`config.mk`:
```
export PLATFORM = ihp-sg13g2
export DESIGN_NAME = uart_tx_serializer
export DESIGN_NICKNAME = d
export VERILOG_FILES = /design/src/rtl/uart_tx_serializer.sv
export SDC_FILE = /design/constraint.sdc
export NUM_CORES = 1
export LEC_CHECK = 0
export BUFFER_PORTS_ARGS = -buffer_cell sg13g2_buf_2
export CAP_MARGIN = 10
export CORE_UTILIZATION = 45
export DETAILED_ROUTE_END_ITERATION = 16
export HOLD_SLACK_MARGIN = 0.08
export PLACE_DENSITY = 0.66
export SYNTH_ARGS = -nofsm -noshare
export SYNTH_HDL_FRONTEND = slang
export SYNTH_SLANG_ARGS = --single-unit
```
`constraint.sdc`:
```
create_clock -name i_clk -period 1.34 [get_ports i_clk]
set_input_delay 0.067 -clock i_clk [delete_from_list [all_inputs] [get_ports i_clk]]
set_output_delay 0.067 -clock i_clk [all_outputs]
set_load 0.05 [all_outputs]
```
`src/rtl/uart_tx_serializer.sv`:
```
// UART transmit serializer: start bit, LSB-first data, optional parity, stop bit(s), paced by the tx bit clock.
// Define UART_TX_PARITY_EN to compile in the parity bit (sense selected by PARITY_ODD).
module uart_tx_serializer #(
    parameter int unsigned DATA_BITS  = 8,
    parameter int unsigned STOP_BITS  = 1,
    parameter int unsigned PARITY_ODD = 0
) (
    input  logic                 i_clk,
    input  logic                 i_rst,
    input  logic                 i_tx_clk,
    input  logic                 i_tx_start,
    input  logic [DATA_BITS-1:0] i_tx_data,
    output logic                 o_tx,
    output logic                 o_tx_busy,
    output logic                 o_tx_done
);
    localparam int unsigned CNT_W = $clog2(DATA_BITS + 1);

    if (DATA_BITS < 5 || DATA_BITS > 9 || STOP_BITS < 1 || STOP_BITS > 2 || PARITY_ODD > 1) begin : g_param_check
        $error("uart_tx_serializer: illegal parameter value");
    end

    typedef enum logic [2:0] {
        IDLE,
        ARM,
        START,
        DATA,
`ifdef UART_TX_PARITY_EN
        PARITY,
`endif
        STOP
    } state_t;

    state_t               state, state_nxt;
    logic [DATA_BITS-1:0] shift, shift_nxt;
    logic [CNT_W-1:0]     bit_cnt, bit_cnt_nxt;
    logic [1:0]           stop_cnt, stop_cnt_nxt;
    logic                 tx_nxt, busy_nxt, done_nxt;
    logic                 prev_tx_clk;
    logic                 tick;
`ifdef UART_TX_PARITY_EN
    logic                 parity_bit, parity_nxt;
`endif

    assign tick = i_tx_clk & ~prev_tx_clk;

    always_ff @(posedge i_clk) begin
        prev_tx_clk <= i_tx_clk;
        if (i_rst) begin
            state     <= IDLE;
            shift     <= '0;
            bit_cnt   <= '0;
            stop_cnt  <= '0;
            o_tx      <= 1'b1;
            o_tx_busy <= 1'b0;
            o_tx_done <= 1'b0;
`ifdef UART_TX_PARITY_EN
            parity_bit <= 1'b0;
`endif
        end else begin
            state     <= state_nxt;
            shift     <= shift_nxt;
            bit_cnt   <= bit_cnt_nxt;
            stop_cnt  <= stop_cnt_nxt;
            o_tx      <= tx_nxt;
            o_tx_busy <= busy_nxt;
            o_tx_done <= done_nxt;
`ifdef UART_TX_PARITY_EN
            parity_bit <= parity_nxt;
`endif
        end
    end

    always_comb begin
        state_nxt    = state;
        shift_nxt    = shift;
        bit_cnt_nxt  = bit_cnt;
        stop_cnt_nxt = stop_cnt;
        tx_nxt       = o_tx;
        busy_nxt     = o_tx_busy;
        done_nxt     = 1'b0;
`ifdef UART_TX_PARITY_EN
        parity_nxt   = parity_bit;
`endif
        case (state)
            IDLE: begin
                tx_nxt   = 1'b1;
                busy_nxt = 1'b0;
                // The done cycle still belongs to the finished frame, so a request landing on it is dropped
                if (i_tx_start && !o_tx_done) begin
                    shift_nxt   = i_tx_data;
                    bit_cnt_nxt = '0;
                    busy_nxt    = 1'b1;
                    state_nxt   = ARM;
`ifdef UART_TX_PARITY_EN
                    parity_nxt  = (^i_tx_data) ^ 1'(PARITY_ODD);
`endif
                end
            end
            ARM: begin
                if (tick) begin
                    tx_nxt    = 1'b0;
                    state_nxt = START;
                end
            end
            START: begin
                if (tick) begin
                    tx_nxt      = shift[0];
                    shift_nxt   = shift >> 1;
                    bit_cnt_nxt = CNT_W'(1);
                    state_nxt   = DATA;
                end
            end
            DATA: begin
                if (tick) begin
                    if (bit_cnt < CNT_W'(DATA_BITS)) begin
                        tx_nxt      = shift[0];
                        shift_nxt   = shift >> 1;
                        bit_cnt_nxt = bit_cnt + CNT_W'(1);
                    end else begin
`ifdef UART_TX_PARITY_EN
                        tx_nxt       = parity_bit;
                        state_nxt    = PARITY;
`else
                        tx_nxt       = 1'b1;
                        stop_cnt_nxt = 2'd1;
                        state_nxt    = STOP;
`endif
                    end
                end
            end
`ifdef UART_TX_PARITY_EN
            PARITY: begin
                if (tick) begin
                    tx_nxt       = 1'b1;
                    stop_cnt_nxt = 2'd1;
                    state_nxt    = STOP;
                end
            end
`endif
            STOP: begin
                if (tick) begin
                    if (stop_cnt < 2'(STOP_BITS)) begin
                        stop_cnt_nxt = stop_cnt + 2'd1;
                    end else begin
                        busy_nxt  = 1'b0;
                        done_nxt  = 1'b1;
                        state_nxt = IDLE;
                    end
                end
            end
            default: begin
                tx_nxt    = 1'b1;
                busy_nxt  = 1'b0;
                state_nxt = IDLE;
            end
        endcase
    end
endmodule
```
==> results of run 1 <==
cells in the final DEF, fill, tap and decap left out:
cell | Yosys | final
nand2b_1 | 3 | 3
nor2_1 | 13 | 13
dfrbpq_1 | 21 | 21
nor4_1 | 2 | 2
inv_1 | 4 | 7
tiehi | 1 | 21
a221oi_1 | 9 | 9
nor2b_2 | 1 | 1
buf_1 | 3 | 12
nor2b_1 | 2 | 2
nand3_1 | 3 | 3
and4_1 | 1 | 1
nand4_1 | 2 | 2
nor3_1 | 10 | 10
nand2_2 | 1 | 1
and3_1 | 4 | 4
buf_2 | 2 | 19
and2_1 | 9 | 9
dlygate4sd3_1 | 0 | 3
a21oi_1 | 9 | 9
nor2_2 | 1 | 1
or2_1 | 2 | 2
nand2_1 | 6 | 6
o21ai_1 | 10 | 10
routing by layer:
layer | wire length (um) | share of wire [%] | track usage (%)
Metal2 | 1727 | 52 | 12.59
Metal3 | 1486 | 45 | 8.121
Metal4 | 116 | 3.5 | 0
Metal5 | 0 | 0 | 0
power groups by stage:
stage | clock [mW] | sequential (mW) | combinational [mW]
floorplan | 0 | 0.910 | 0.0829
global placement | 0 | 0.908 | 0.114
detailed placement | 0 | 0.909 | 0.116
CTS | 0.230 | 0.892 | 0.122
global route | 0.254 | 0.893 | 0.144
finish | 0.222 | 0.893 | 0.126
logic make-up (layout without fill, tap and decap cells):
family / count (synthesis) / in the layout / synth area share, %
compound gates: 28 / 28 / 15.28
buf+inv: 11 / 41 / 5.032
flops: 21 / 21 / 51.88
other cells: 1 / 21 / 0.3660
simple gates: 60 / 60 / 27.45
through the flow:
step | instances | hold WS (ps) | utilization (%) | area [um2] | setup WS, ps
after floorplan | 141 | 99.23 | - | 2128 | 299.8
after global placement | 157 | 168.4 | 53.07 | 2243 | 204.4
after detailed placement | 157 | 172.5 | 53.07 | 2243 | 129.4
after CTS | 168 | 99.95 | 55.69 | 2353 | 95.40
after global routing | 171 | 115.2 | 56.20 | 2375 | 22.45
final | 171 | 111.0 | 56.20 | 2375 | 116.5
final timing paths:
path	from	endpoint	slack [ps]	depth (start not counted)
max	i_tx_clk	bit_cnt[1]$_SDFFE_PP0P_	120	8
min	i_tx_data[3]	shift[3]$_SDFFE_PP0P_	110	4
max reg2reg	state[1]$_SDFFE_PP0P_	bit_cnt[1]$_SDFFE_PP0P_	140	6
min reg2reg	stop_cnt[0]$_SDFFE_PP0P_	stop_cnt[0]$_SDFFE_PP0P_	300	2
registers in the layout, indices dropped and copies added (netlist names):
name and flops:
shift 8, bit_cnt 4, state 3, stop_cnt 2, o_tx 1, o_tx_busy 1
o_tx_done 1, prev_tx_clk 1
area by class of cell:
| class | instances | area, um2 |
|---|---|---|
| fillers | 244 | 1851 |
| flip-flops and latches | 21 | 1029 |
| multi-input cells | 88 | 847.3 |
| repair buffers | 29 | 263.1 |
| tie cells | 21 | 152.4 |
| clock buffers | 5 | 45.36 |
| inverters | 4 | 21.77 |
| clock inverters | 3 | 16.33 |
critical path, stage by stage:
cell and delay (ps):
dlygate4sd3_1 340, buf_2 80, nor2b_2 190, nand3_1 150, buf_1 180, and2_1 120
o21ai_1 90, a21oi_1 70
cells in the mapped netlist:
| library cell | n |
|---|---|
| nand2b_1 | 3 |
| buf_4 | 1 |
| nor2b_1 | 2 |
| and3_1 | 4 |
| nand2_2 | 1 |
| and2_1 | 9 |
| nand4_1 | 2 |
| dfrbpq_1 | 21 |
| buf_1 | 3 |
| nor2_1 | 13 |
| nand3_1 | 3 |
| nor3_1 | 10 |
| or2_1 | 2 |
| nand2_1 | 6 |
| inv_1 | 4 |
| a21oi_1 | 9 |
| nor4_1 | 2 |
| o21ai_1 | 10 |
| nor2_2 | 1 |
| buf_8 | 1 |
| and4_1 | 1 |
| buf_2 | 2 |
| nor2b_2 | 1 |
| a221oi_1 | 9 |
| tiehi | 1 |
repair_timing:
item | 4_1_cts | 5_1_grt
setup endpoints to repair | 0 | 1
endpoints found under the hold margin | 6 | 0
setup buffers | 0 | 3
hold buffers | 3 | 0
==> summary.md, run 1 <==
| Metric | Value |
|---|---|
| Status | complete, no violations |
| Post-synth top area cell | dfrbpq_1 |
| Sequential power share | about 70% |
| Synth cell types | 25 |
| First-pass GRT wire length | between 5000 and 6000 um |
| Sequential area share after synthesis | 51.88% |
| Die area | 10280 um2 |
| Clk buf depth | 2 |
| Clock power frac | around 18% |
| Mapped cell area | 1983 um2 |
| Routed WL | 3330 um |
| Die X-Extent | 101.4 um |
| Pleak | 124.8 nW |
| Max Freq | 0.8173 GHz |
| Crit. End Element | register |
| Number of vias per cell | 5.614 |
| Worst path required time | 1410 ps |
| Vias in the first global route | 1037 |
| IR drop worst, VDD | 3.777 mV |
| Share of layout cells above drive strength 1 | roughly an eighth |
| Later-pin clock latency in the skew report | roughly 200 ps |
| Clk slew on worst S/H paths | 70 ps |
| Sw power | 0.2280 mW |
| Setup repair after global routing missed its margin | no |
| Num CTS Buffers | 5 |
| Number of remaining DRC errors | 0 |
| P_int | 1.012 mW |
| Die Span Y | 101.4 um |
| Max_cap viols | 0 |
| Site Rows | 17 |
| Critical setup path kind | input port to register |
| Synth area leaders | dfrbpq_1 (52%), a221oi_1 (6.6%), nor2_1 (4.8%) |
| Overall power | between 1 and 1.5 mW |
| Final hold viol count | 0 |
| Ant diodes | 0 |
| YS warnings | 1 |
| Final HPWL DP | 2538 um |
| Worst Tran Pin Value | between 150 and 200 ps |
| Gpl congestion | roughly 0.47 |
| Clock root cell | buf_2 |
| Tot GR Track Use | 5.029% |
| WP data arrival | 1300 ps |
| Syn avg cell area | roughly 16 um2 |
| H-tree Lvls | 2 |
| Final setup violation count | 0 |
| Synthesis-to-finish area growth | 19.76% |
| Starting Density | between 40% and 50% |
| Comb pwr share | 10.1% |
| DR WL/cell | 19.47 um |
| Worst Hold Class | input port to register |
| Final #Nets | 182 |
| DR iter-0 viols | roughly 110 |
| CTS sink cnt | 21 |
| # IOs | 15 |
| Syn Inst Count | 121 |
| Post-synth top area share | 51.88% |
| GRT overflow | 0 |
| Number of synthesized register bits | 21 |
| Input/output buffers | 14 |
| Core ar. | 4226 um2 |
| Worst clock skew | 10.02 ps |
| Sw Ratio | around 18% |
| Post-CTS Resized | 0 |
| TAP cells | 0 |
| Minimum clock period | 1224 ps |
| Period utilisation layout | 91.31% |
| Pwr Density | 522.2 nW/um2 |
| Vias | 960 |
| Antenna Nets Post-Route | 0 |
| TritonRoute pass-1 iters | 4 |
| Slew headroom | 93.20% |
| Number of max-fanout violations in the final report | 0 |
| Largest net degree at the start of global routing | 9 |
| Fin Setup TNS | 0 ps |
| Startpoint types | input port |
| Crit-path max FO | 8 |
| Antenna violations before repair | 0 |
| Pins over their slew limit | 0 |
| CTS tree | done |
No activity file was read; power rests on OpenSTA's default activity.
==> run 2: changes to the inputs <==
CORE_AREA = 18 18 81 84   (was not set)
CORE_UTILIZATION = not set   (was 45)
DIE_AREA = 0 0 99 102   (was not set)
PLACE_DENSITY = 0.73   (was 0.66)
clock period = 1.5 ns   (was 1.34 ns; I/O delays follow)
==> run 2 against run 1 <==
Die area down 1.8%. Count of clock-buffer cells in the layout unchanged. Setup slack better by 100 ps. Sequential cell count unchanged. Power down 11%. Critical path depth down 3. Sequential power down 11%. Clock power down 14%. Cell count down 2.3%. Clock skew down 7.3 ps. First-iteration DRC count down 34%. Critical path type is now register to register. Largest cell class unchanged.
==> summary.md, run 2 (synthesis gave the netlist of run 1 again) <==
| Metric | Value |
|---|---|
| Status | complete, no violations (unchanged) |
| Die X-Extent | 99 um (was 101.4 um) |
| TAP cells | 0 (unchanged) |
| Synthesis-to-finish area growth | 18.30% (was 19.76%) |
| Dpl cells | 156 (was 157) |
| Hold Path Depth | 4 (unchanged) |
| Gpl congestion | 0.4779 (was 0.4723) |
| Period utilisation layout | a little under nine tenths |
| Vias in the first global route | 986 (was 1037) |
| Final hold viol count | 0 (unchanged) |
| Worst Hold Class | input port to register (unchanged) |
| TritonRoute pass-1 iters | 4 (unchanged) |
| Antenna Nets Post-Route | 0 (unchanged) |
| Ant diodes | 0 (unchanged) |
| Multi-input logic area | 847.3 um2 (unchanged) |
| Later-pin clock latency in the skew report | 200 ps (about the same) |
| Worst path required time | 1560 ps (was 1410 ps) |
| Number of max-fanout violations in the final report | 0 (unchanged) |
| Worst Tran Pin Value | 315.5 ps (was 170.4 ps) |
| Fin Setup TNS | 0 ps (unchanged) |
| Number of remaining DRC errors | 0 (unchanged) |
| Placed Area | 2235 um2 (was 2243 um2) |
| Max incr delay on CP | 300 ps (was 340 ps) |
| Minimum clock period | 1279 ps |
| Largest net degree at the start of global routing | 9 (unchanged) |
| Worst clock skew | 2.742 ps (was 10.02 ps) |
| Final #Nets | 178 (was 182) |
| Critical setup path kind | register to register (was input port to register) |
| Tot GR Track Use | 5.225% (was 5.029%) |
| GRT overflow | 0 (unchanged) |
| Worst r2r src | state[1]$_SDFFE_PP0P_ (unchanged) |
| Startpoint types | register (was input port) |
| Setup repair after global routing missed its margin | no (unchanged) |
| Input/output buffers | 14 (unchanged) |
| Site Rows | 17 (unchanged) |
| Max reg flops | 8 (unchanged) |
| Num CTS Buffers | 5 (unchanged) |
| Hold path startpoint | i_tx_data[5] (was i_tx_data[3]) |
| Number of vias per cell | 5.647 (was 5.614) |
| Slowest-stage cell, CP | nand3_1 (was dlygate4sd3_1) |
| Post-Place Setup Slack | 237.0 ps (was 129.4 ps) |
| DR WL/cell | 19.84 um (was 19.47 um) |
| CP delay by family, top | simple AND/OR/NAND/NOR gates (was buffers and inverters) |
| Vias | 943 (was 960) |
| Clock root cell | buf_2 (unchanged) |
| Max_cap viols | 0 (unchanged) |
| Die area | 10100 um2 (was 10280 um2) |
| CTS sink cnt | 21 (unchanged) |
| Pins over their slew limit | 0 (unchanged) |
| Antenna violations before repair | 0 (unchanged) |
| Clk buf depth | 2 (unchanged) |
| # IOs | 15 (unchanged) |
| Worst Path Buf+Inv | 0 (was 3) |
| Top flop regs | shift (8), bit_cnt (4), state (3) (unchanged) |
| H-tree Lvls | 2 (unchanged) |
| Reg area | 1029 um2 (unchanged) |
| Layout fillers | 246 (was 244) |
| IR drop worst, VDD | 2.299 mV (was 3.777 mV) |
| Final worst-path setup slack | 221.1 ps (was 116.5 ps) |
| Crit. End Element | register (unchanged) |
| Worst-case reg-to-reg path depth | 5 (was 6) |
| WHS Endpoint | shift[5]$_SDFFE_PP0P_ (was shift[3]$_SDFFE_PP0P_) |
| Reg2reg setup slack | 220 ps (was 140 ps) |
| Non-filler instance count after layout | 167 (was 171) |
| CTS tree | done (unchanged) |
| DR iter-0 viols | 69 (was 105) |
| First-pass GRT wire length | 5796 um (was 5817 um) |
| Share of layout cells above drive strength 1 | 13.17% (was 12.87%) |
| Final Instance Area | 2346 um2 (was 2375 um2) |
| Final setup violation count | 0 (unchanged) |
| Final HPWL DP | 2613 um (was 2538 um) |
| Post-CTS setup buffers | 0 (unchanged) |
| Crit-path max FO | 7 (was 8) |
| Clk slew on worst S/H paths | 60 ps (was 70 ps) |
| Most frequent cells in the layout | dfrbpq_1 (21), tiehi (21), buf_2 (19) (unchanged) |
| Critical Path, Cell by Cell | nor2_2 > nand3_1 > o21ai_1 > nand4_1 > a221oi_1 (was dlygate4sd3_1 > buf_2 > nor2b_2 > nand3_1 > buf_1 > and2_1 > o21ai_1 > a21oi_1) |
| Core ar. | 4010 um2 (was 4226 um2) |
| Reg-to-Reg End | bit_cnt[3]$_SDFFE_PP0P_ (was bit_cnt[1]$_SDFFE_PP0P_) |
| Slew headroom | 87.42% (was 93.20%) |
| Starting Density | 49.46% (was 46.93%) |
| WP data arrival | 1340 ps (was 1300 ps) |
| Max Freq | just under 0.8 GHz |
| Routed WL | 3313 um (was 3330 um) |
| Die Span Y | 102 um (was 101.4 um) |
| Overall power | 1.098 mW (was 1.240 mW) |
| Pleak | 108.9 nW (was 124.8 nW) |
| Largest register by flop count | shift (unchanged) |
| Pwr Density | 468.0 nW/um2 (was 522.2 nW/um2) |
[run 2: changes by cell type in the layout (fill, tap and decap cells not counted), sizes merged]
cell  before  now
buf       31   27
[run 2: area by class of cell]
| cell class | instances | area share (%) |
|---|---|---|
| multi-input cells | 88 | 36.12 |
| repair buffers | 25 | 9.977 |
| inverters | 4 | 0.9281 |
| clock inverters | 3 | 0.6961 |
| tie cells | 21 | 6.497 |
| flip-flops and latches | 21 | 43.85 |
| clock buffers | 5 | 1.933 |
[run 2: repair_timing]
item	4_1_cts	5_1_grt
hold buffers	3	0
hold endpoints to repair	6	0
resized for setup	0	0
endpoints found under the setup margin	0	0
[run 2: how the worst max path moves through the flow]
stage	cells after the start	from	to	slack, ps
2_1_floorplan	5	o_tx_done$_SDFF_PP0_	bit_cnt[3]$_SDFFE_PP0P_	460
3_3_place_gp	5	state[2]$_SDFFE_PP0P_	bit_cnt[3]$_SDFFE_PP0P_	320
3_5_place_dp	5	state[1]$_SDFFE_PP0P_	bit_cnt[3]$_SDFFE_PP0P_	240
4_1_cts	5	state[1]$_SDFFE_PP0P_	bit_cnt[3]$_SDFFE_PP0P_	210
5_1_grt	5	state[1]$_SDFFE_PP0P_	bit_cnt[3]$_SDFFE_PP0P_	80
6_report	5	state[1]$_SDFFE_PP0P_	bit_cnt[3]$_SDFFE_PP0P_	220
[run 2: power by group]
group | internal, mW | switching (mW)
combinational | 0.0440 | 0.0650
clock | 0.0725 | 0.118
sequential | 0.785 | 0.0127
total | 0.902 | 0.196
[run 2: per-layer routing]
layer | track usage, % | wire (um) | vias to the layer above
Metal5 | 0 | 0 | -
Metal1 | - | - | 517
Metal4 | 0 | 65 | 0
Metal2 | 13.78 | 1925 | 413
Metal3 | 7.729 | 1323 | 13
[run 2: worst register-to-register path, delay by kind of cell, from the launching register on]
family / cells / stage delay [ps]
simple gates: 3 / 560
flops: 1 / 250
compound gates: 2 / 340
[run 2: metrics by stage]
step / util [%] / hold slack (ps)
2_1_floorplan: - / 107.2
3_3_place_gp: 55.75 / 176.7
3_5_place_dp: 55.75 / 183.2
4_1_cts: 58.51 / 123.1
5_1_grt: 58.51 / 121.3
6_report: 58.51 / 127.0
==> run 3: changes to the inputs <==
CTS_CLUSTER_DIAMETER = 150   (was not set)
PLACE_DENSITY = not set   (was 0.73)
PLACE_DENSITY_LB_ADDON = 0.08   (was not set)
==> run 3 against run 2 <==
Sequential cell count unchanged. Sequential power about the same. Power up 0.21%. Critical path type is now input port to register. Critical endpoint is now shift[3]$_SDFFE_PP0P_. Largest power group unchanged.
==> summary.md, run 3 (synthesis gave the netlist of run 1 again) <==
| Metric | Value |
|---|---|
| Ant diodes | 0 (unchanged) |
| Worst path required time | 1570 ps (was 1560 ps) |
| Die Span Y | 102 um (unchanged) |
| Crit. End Element | register (unchanged) |
| DRT Metal2 WL | 1917 um (was 1925 um) |
| Share of layout cells above drive strength 1 | 13.10% (was 13.17%) |
| Clk slew on worst S/H paths | 70 ps (was 60 ps) |
| Period utilisation layout | 88.52% (was 85.26%) |
| Pwr Density | 467.6 nW/um2 (was 468.0 nW/um2) |
| TAP cells | 0 (unchanged) |
| Synthesis-to-finish area growth | 18.66% (was 18.30%) |
| Setup repair after global routing missed its margin | no (unchanged) |
| Later-pin clock latency in the skew report | 200 ps (about the same) |
| Top flop regs | shift (8), bit_cnt (4), state (3) (unchanged) |
| DR WL/cell | 19.88 um (was 19.84 um) |
| Largest register by flop count | shift (unchanged) |
| GRT overflow | 0 (unchanged) |
| Worst Tran Pin Value | 237.5 ps (was 315.5 ps) |
| Minimum clock period | 1328 ps (was 1279 ps) |
| IR drop worst, VDD | 3.820 mV (was 2.299 mV) |
| Final hold viol count | 0 (unchanged) |
| Antenna Nets Post-Route | 0 (unchanged) |
| Status | complete, no violations (unchanged) |
| Fin Setup TNS | 0 ps (unchanged) |
| Post-CTS Resized | 0 (unchanged) |
| Die area | 10100 um2 (unchanged) |
| Vias in the first global route | 987 (was 986) |
| CTS sink cnt | 21 (unchanged) |
| Final #Nets | 179 (was 178) |
| Final setup violation count | 0 (unchanged) |
| Number of remaining DRC errors | 0 (unchanged) |
| Critical setup path kind | input port to register (was register to register) |
| Die X-Extent | 99 um (unchanged) |
| Antenna violations before repair | 0 (unchanged) |
| Post-CTS setup buffers | 0 (unchanged) |
| Number of vias per cell | 5.411 (was 5.647) |
| Crit-path max FO | 8 (was 7) |
| Metal4 routed WL | 58 um (was 65 um) |
| Starting Density | 49.46% (unchanged) |
| Worst Hold Class | input port to register (unchanged) |
| TritonRoute pass-1 iters | 3 (was 4) |
| Max reg flops | 8 (unchanged) |
| Core ar. | 4010 um2 (unchanged) |
| CTS Hold Bufs | 3 (unchanged) |
| Hold slack final | 116.3 ps (was 127.0 ps) |
| Gpl congestion | 0.4709 (was 0.4779) |
| Site Rows | 17 (unchanged) |
| Clk buf depth | 2 (unchanged) |
| Routed wl Metal3 | 1362 um (was 1323 um) |
| # IOs | 15 (unchanged) |
| Slew headroom | 90.53% (was 87.42%) |
| Worst clock skew | 7.470 ps (was 2.742 ps) |
| WP data arrival | 1390 ps (was 1340 ps) |
| Max_cap viols | 0 (unchanged) |
| DR iter-0 viols | 72 (was 69) |
| Reg2reg setup slack | 250 ps (was 220 ps) |
| First-pass GRT wire length | 5839 um (was 5796 um) |
| Num CTS Buffers | 5 (unchanged) |
| Pleak | 109.8 nW (was 108.9 nW) |
| Input/output buffers | 14 (unchanged) |
| Final HPWL DP | 2638 um (was 2613 um) |
| Tot GR Track Use | 5.298% (was 5.225%) |
| Max Freq | 0.7531 GHz (was 0.7820 GHz) |
| Clock root cell | buf_2 (unchanged) |
| Number of max-fanout violations in the final report | 0 (unchanged) |
| Routed WL | 3339 um (was 3313 um) |
| Startpoint types | input port (was register) |
| Vias | 909 (was 943) |
| Largest net degree at the start of global routing | 9 (unchanged) |
| Pins over their slew limit | 0 (unchanged) |
| H-tree Lvls | 2 (unchanged) |
| CTS tree | done (unchanged) |
| Most frequent cells in the layout | dfrbpq_1 (21), tiehi (21), buf_2 (19) (unchanged) |
[run 3: worst paths after layout]
check	start	end	depth (start not counted)
setup / recovery	i_tx_clk	shift[3]$_SDFFE_PP0P_	8
hold / removal	i_tx_data[2]	shift[2]$_SDFFE_PP0P_	4
setup reg to reg	state[1]$_SDFFE_PP0P_	shift[3]$_SDFFE_PP0P_	6
hold reg to reg	stop_cnt[1]$_SDFFE_PP0P_	stop_cnt[1]$_SDFFE_PP0P_	1
[run 3: cell type report]
cell class / instances / area, um2
Fill cell: 235 / 1657
Sequential cell: 21 / 1029
Multi-Input combinational cell: 88 / 847.3
Timing Repair Buffer: 26 / 241.3
Tie cell: 21 / 152.4
Clock buffer: 5 / 45.36
Inverter: 4 / 21.77
Clock inverter: 3 / 16.33
[run 3: report_power, final]
part           switching, mW  internal (mW)  total, mW
sequential            0.0132          0.785      0.798
combinational         0.0643         0.0446      0.109
clock                  0.120         0.0726      0.193
[run 3: metrics by stage]
stage | std cells | utilization (%) | setup WS, ps | cell area, um2 | total power, mW
6_report | 168 | 58.69 | 172.1 | 2353 | 1.100
3_5_place_dp | 157 | 55.93 | 275.3 | 2243 | 0.9160
3_3_place_gp | 157 | 55.93 | 339.4 | 2243 | 0.9128
2_1_floorplan | 141 | - | 459.8 | 2128 | 0.8866
4_1_cts | 168 | 58.69 | 188.4 | 2353 | 1.111
5_1_grt | 168 | 58.69 | 43.08 | 2353 | 1.151
[run 3: critical path, stage by stage]
cell and delay, ps:
dlygate4sd3_1 350, buf_2 80, nor2b_2 190, nand3_1 260, nand2_2 100, buf_1 160, nor2_1 60, nor3_1 110
[run 3: per-layer routing]
metal,GRT usage (%),vias to the layer above,share of wire (%)
Metal1,-,516,-
Metal2,13.31,386,57
Metal3,8.361,7,41
Metal4,0,0,1.7
Metal5,0,-,0
